File: src/rtl/mul_error_profiler.sv
// Error profiler for an approximate multiplier: it drives the operand pairs, compares each product
// with the exact one, and accumulates the error count, error sum, maximum error and overflow count.
module mul_error_profiler #(
    parameter int WIDTH = 16,
    parameter int NS_W  = 16,
    parameter int ACC_W = 48
) (
    input  logic                 clk,
    input  logic                 rst_n,
    input  logic                 start,
    input  logic                 mode,
    input  logic [2*WIDTH-1:0]   seed,
    input  logic [NS_W-1:0]      num_samples,
    output logic                 busy,
    output logic                 done,
    output logic [WIDTH-1:0]     mul_in1,
    output logic [WIDTH-1:0]     mul_in2,
    input  logic [2*WIDTH:0]     mul_out,
    input  logic                 mul_overflow,
    output logic [NS_W-1:0]      err_count,
    output logic [ACC_W-1:0]     err_sum,
    output logic [2*WIDTH:0]     err_max,
    output logic [WIDTH-1:0]     max_in1,
    output logic [WIDTH-1:0]     max_in2,
    output logic [NS_W-1:0]      ovf_count
);

    // state | meaning
    // IDLE  | waiting for start; results held
    // RUN   | one operand pair presented per cycle
    // DRAIN | last sample still in stage 1
    // FIN   | done pulse, results valid
    localparam logic [1:0] ST_IDLE  = 2'd0;
    localparam logic [1:0] ST_RUN   = 2'd1;
    localparam logic [1:0] ST_DRAIN = 2'd2;
    localparam logic [1:0] ST_FIN   = 2'd3;

    localparam int PW = 2 * WIDTH;
    localparam int EW = PW + 1;
    localparam logic [31:0] TAP32 = 32'h8020_0003;
    localparam logic [31:0] TAP16 = 32'h0000_B400;
    localparam logic [PW-1:0] TAP_MASK = (PW == 32) ? TAP32[PW-1:0] : TAP16[PW-1:0];

    logic [1:0]       state_q, state_d;
    logic [NS_W-1:0]  rem_q, rem_d;
    logic [PW-1:0]    opw_q, opw_d;
    logic             mode_q, mode_d;
    logic             busy_q, done_q;
    logic             clr_stats, s1_load;

    logic             s1_vld_q;
    logic [EW-1:0]    s1_out_q;
    logic [PW-1:0]    s1_exact_q;
    logic             s1_ovf_q;
    logic [WIDTH-1:0] s1_in1_q, s1_in2_q;

    logic [NS_W-1:0]  err_count_q, ovf_count_q;
    logic [ACC_W-1:0] err_sum_q;
    logic [EW-1:0]    err_max_q;
    logic [WIDTH-1:0] max_in1_q, max_in2_q;

    logic [PW-1:0]    seed_load, opw_adv, lfsr_next, exact_prod;
    logic [EW-1:0]    exact_ext, abs_err;
    logic [ACC_W:0]   sum_ext;

    assign mul_in1    = opw_q[PW-1:WIDTH];
    assign mul_in2    = opw_q[WIDTH-1:0];
    assign exact_prod = PW'(mul_in1) * PW'(mul_in2);

    // An all-zero word is a lock-up state for the LFSR.
    assign seed_load = (!mode && seed == '0) ? '1 : seed;
    assign lfsr_next = (opw_q >> 1) ^ (opw_q[0] ? TAP_MASK : '0);
    assign opw_adv   = mode_q ? opw_q + PW'(1) : lfsr_next;

    always_comb begin
        state_d   = state_q;
        rem_d     = rem_q;
        opw_d     = opw_q;
        mode_d    = mode_q;
        clr_stats = 1'b0;
        s1_load   = 1'b0;
        case (state_q)
            ST_IDLE: begin
                if (start) begin
                    clr_stats = 1'b1;
                    mode_d    = mode;
                    if (num_samples == '0) begin
                        state_d = ST_FIN;
                    end else begin
                        opw_d   = seed_load;
                        rem_d   = num_samples;
                        state_d = ST_RUN;
                    end
                end
            end
            ST_RUN: begin
                s1_load = 1'b1;
                opw_d   = opw_adv;
                rem_d   = rem_q - NS_W'(1);
                if (rem_q == NS_W'(1)) state_d = ST_DRAIN;
            end
            ST_DRAIN: begin
                if (!s1_vld_q) state_d = ST_FIN;
            end
            ST_FIN:   state_d = ST_IDLE;
            default:  state_d = ST_IDLE;
        endcase
    end

    // Unsigned magnitude compare gives the same result as the signed difference.
    assign exact_ext = {1'b0, s1_exact_q};
    assign abs_err   = (s1_out_q >= exact_ext) ? s1_out_q - exact_ext : exact_ext - s1_out_q;
    assign sum_ext   = {1'b0, err_sum_q} + (ACC_W + 1)'(abs_err);

    always_ff @(posedge clk or negedge rst_n) begin
        if (!rst_n) begin
            state_q <= ST_IDLE;
            rem_q   <= '0;
            opw_q   <= '0;
            mode_q  <= 1'b0;
            busy_q  <= 1'b0;
            done_q  <= 1'b0;
        end else begin
            state_q <= state_d;
            rem_q   <= rem_d;
            opw_q   <= opw_d;
            mode_q  <= mode_d;
            busy_q  <= (state_d == ST_RUN) || (state_d == ST_DRAIN);
            done_q  <= (state_d == ST_FIN);
        end
    end

    always_ff @(posedge clk or negedge rst_n) begin
        if (!rst_n) begin
            s1_vld_q   <= 1'b0;
            s1_out_q   <= '0;
            s1_exact_q <= '0;
            s1_ovf_q   <= 1'b0;
            s1_in1_q   <= '0;
            s1_in2_q   <= '0;
        end else begin
            s1_vld_q <= s1_load;
            if (s1_load) begin
                s1_out_q   <= mul_out;
                s1_exact_q <= exact_prod;
                s1_ovf_q   <= mul_overflow;
                s1_in1_q   <= mul_in1;
                s1_in2_q   <= mul_in2;
            end
        end
    end

    always_ff @(posedge clk or negedge rst_n) begin
        if (!rst_n) begin
            err_count_q <= '0;
            err_sum_q   <= '0;
            err_max_q   <= '0;
            max_in1_q   <= '0;
            max_in2_q   <= '0;
            ovf_count_q <= '0;
        end else if (clr_stats) begin
            err_count_q <= '0;
            err_sum_q   <= '0;
            err_max_q   <= '0;
            max_in1_q   <= '0;
            max_in2_q   <= '0;
            ovf_count_q <= '0;
        end else if (s1_vld_q) begin
            if (abs_err != '0) err_count_q <= err_count_q + NS_W'(1);
            err_sum_q <= sum_ext[ACC_W] ? '1 : sum_ext[ACC_W-1:0];
            // Strictly greater so the first sample reaching the maximum is kept.
            if (abs_err > err_max_q) begin
                err_max_q <= abs_err;
                max_in1_q <= s1_in1_q;
                max_in2_q <= s1_in2_q;
            end
            if (s1_ovf_q) ovf_count_q <= ovf_count_q + NS_W'(1);
        end
    end

    assign busy      = busy_q;
    assign done      = done_q;
    assign err_count = err_count_q;
    assign err_sum   = err_sum_q;
    assign err_max   = err_max_q;
    assign max_in1   = max_in1_q;
    assign max_in2   = max_in2_q;
    assign ovf_count = ovf_count_q;

endmodule

File: config.mk
export PLATFORM = ihp-sg13g2
export DESIGN_NAME = mul_error_profiler
export DESIGN_NICKNAME = d
export VERILOG_FILES = /design/src/rtl/mul_error_profiler.sv
export SDC_FILE = /design/constraint.sdc
export NUM_CORES = 2
export LEC_CHECK = 0
export ABC_AREA = 0
export ABC_CLOCK_PERIOD_IN_PS = 13200
export BUFFER_PORTS_ARGS = -buffer_cell sg13g2_buf_4
export CAP_MARGIN = 20
export CORE_ASPECT_RATIO = 1.75
export CORE_MARGIN = 35
export CORE_UTILIZATION = 60
export DETAILED_ROUTE_END_ITERATION = 10
export PLACE_DENSITY = 0.87
export SETUP_SLACK_MARGIN = 0.4
export SLEW_MARGIN = 10
export SYNTH_ARGS = -nofsm -noshare
export SYNTH_HDL_FRONTEND = slang
export SYNTH_SLANG_ARGS = --single-unit
File: constraint.sdc
create_clock -name clk -period 13.2 [get_ports clk]
set_clock_uncertainty 0.05 [all_clocks]
set_input_delay 0.66 -clock clk [delete_from_list [all_inputs] [get_ports clk]]
set_output_delay 0.66 -clock clk [all_outputs]
set_load 0.03 [all_outputs]
==> run_results.csv <==
group,metric,value,unit
outcome,status,"completed",
clock_network,cts_tree,"built",
worst_setup_path,start_kind,"register",
routing,wl_metal2,67700,um
synth,synth-compound-area-share,19.0,%
timing,worst_pin_slew,781,ps
clock_network,cts_buffers,47,
die,well_tap_count,0,
routing,ant_nets,0,
timing,timing.final.crit_share,43.8,%
final_layout,drive_gt1_share,7.03,%
routing,wl_metal4,15200,um
routing,routed-wl-metal3,51600,um
hold_path,min_path_cells,2,
synth,synth_xor_area_share,14.5,%
flow_run,max_cap_violations,0,
synth,ys_types,39,
routing,first_pass_iters,5,
synth,syn_nets,4844,
synth,synth_simple_gate_area_share,28.5,%
clock_network,cts_hold_buffers,0,
synth,synth_ff_type,"dfrbpq_1",
synth,synthMuxAreaShare,2.66,%
die,die_area,147000,um^2
final_layout,design_area,61700,um^2
timing,drv_fanout,0,
clock_network,cts-root-buf,"buf_16",
timing,relSlewSlack,68.9,%
clock_network,cts_resized,0,
hold_path,min_from,"s1_in1_q[0]",
die,die_y,481,um
timing,finalHoldViolations,0,
clock_network,clock_sinks,297,
synth,ys_warn_count,1,
final_layout,layout.cells.most_common,"nand2_1",
worst_setup_path,cp_max_fo,8,
routing,wl_per_cell,27.5,um
timing,fin_tns_setup,0,ps
global_routing,grt_max_degree,9,
die,die_w,305,um
routing,drt-vias-per-instance,6.74,
timing,setup_viol,0,
clock_network,clk_latency,290,ps
timing,fmax,0.173,GHz
worst_setup_path,startpoint,"s1_out_q[2]",
clock_network,clock_path_buffers,3,
worst_setup_path,required,13290,ps
clock_network,clkSlewWorstSetupHoldPaths,30,ps
final_layout,antennaDiodeCount,0,
hold_path,min_path_type,"reg -> reg",
worst_setup_path,rr_startpoint,"s1_out_q[2]",
global_routing,track_usage,11.5,%
routing,wl,135000,um
timing,rsz0062_at_grt,"no",
place,dp_hpwl,112000,um
final_layout,num-nets-final,4975,
final_layout,area_growth,6.40,%
worst_setup_path,worstRegToRegCells,26,
die,io_pins,265,
routing,route.detailed.drc,0,
synth,synthesis.instances,4758,
routing,drt_iter0_markers,2685,
global_routing,grt_pass1_wl,203000,um
place,gp_congestion,0.553,
routing,num_vias,33000,
global_routing,antenna_found_initial,0,
worst_setup_path,critPathKind,"reg -> reg",
worst_setup_path,endpoint_kind,"register",
final_layout,final_cell_mix,"nand2_1 (677), o21ai_1 (535), xnor2_1 (415)",
place,port_buffers,264,
clock_network,htree_levels,3,
timing,period_needed,5780,ps
die,initial_core_util,60.5,%
synth,yosysSeqAreaShare,25.1,%
global_routing,overflow,0,
global_routing,first_global_vias,29300,
die,core,95800,um^2
synth,ys_ff_latch,297,
die,fp-row-count,108,
worst_setup_path,crit_arrival,5870,ps
synth,postSynthAreaPerCell,12.2,um^2
timing,drv_slew,0,
place,placed_area,59400,um^2
clock_network,cts_setup_buffers,0,
synth,synthesis.area,58000,um^2
synth,synth_comb_area_leader,"simple AND/OR/NAND/NOR gates",
==> layout make-up <==
cell class | count | area (um^2)
Fill cell | 5065 | 34200
Clock buffer | 50 | 2270
Inverter | 193 | 1070
Clock inverter | 1 | 5.44
Multi-Input combinational cell | 3746 | 37500
Timing Repair Buffer | 604 | 6300
Sequential cell | 297 | 14500
==> worst paths after layout <==
kind	to	slack [ps]
max	err_sum[19]	7420
min	s1_in1_q[0]	240
max reg2reg	err_sum[19]	7420
min reg2reg	s1_in1_q[0]	240
max in group asynchronous	s1_ovf_q	10800
min in group asynchronous	opw_q[10]	550
==> critical path: stages, from the launching register on <==
cell and delay [ps]:
dfrbpq_1 210, nor2b_1 280, nor3_2 130, a221oi_1 220
o21ai_1 190, a221oi_1 270, o21ai_1 190, a221oi_1 350
mux2_1 280, xor2_1 400, xor2_1 220, and4_1 190
o21ai_1 50, o21ai_1 360, a221oi_1 260, o21ai_1 320
nand4_1 210, a21oi_1 160, a21oi_2 60, a21o_1 160
a21oi_2 80, nor2_1 50, a21oi_2 180, and4_1 290
buf_1 240, nor3_1 100, nor3_1 110
==> layer usage <==
metal / track usage, % / vias up / part of all wire (%)
Metal1: - / 16200 / -
Metal2: 30.9 / 14900 / 50
Metal3: 15.4 / 1839 / 38
Metal4: 1.51 / 26 / 11
Metal5: 0 / - / 0.093
==> metrics by stage <==
step | utilization [%] | std cells | setup slack, ps | hold slack, ps
final | 64.4 | 4891 | 7420 | 237
after global routing | 64.4 | 4891 | 6990 | 262
after CTS | 64.4 | 4891 | 7570 | 236
after detailed placement | 62.0 | 4840 | 7600 | 229
after global placement | 62.0 | 4840 | 7720 | 225
after floorplan | - | 4758 | 9000 | 213
==> sequential cells by signal (all words and copies together), names as in the netlist, 32 cells and up <==
name,cells
opw_q,32
s1_exact_q,32
err_sum,48
err_max,33
s1_out_q,33
==> cells by family after synthesis <==
| logic type | after synthesis |
|---|---|
| AO/OA/AOI/OAI | 1130 |
| multiplexers | 85 |
| AND/OR/NAND/NOR | 1952 |
| buffers and inverters | 715 |
| flip-flops | 297 |
| XOR/XNOR | 579 |
==> cell usage after synthesis (all sizes together), types with 64 or more instances <==
master | n | area, um^2
a21o | 81 | 1030
a221oi | 64 | 929
buf | 522 | 4860
dfrbpq | 297 | 14500
a21oi | 391 | 3580
and2 | 111 | 1010
xnor2 | 415 | 6020
nor2b | 82 | 751
o21ai | 535 | 4850
or2 | 93 | 844
nand2 | 685 | 5000
nand3 | 107 | 971
mux2 | 85 | 1540
inv | 193 | 1070
nor2 | 383 | 2800
nand2b | 174 | 1580
nor3 | 113 | 1040
xor2 | 164 | 2380
Power is not shown: default switching activity piles up to over one toggle a cycle in this logic, so the estimate is an artifact.
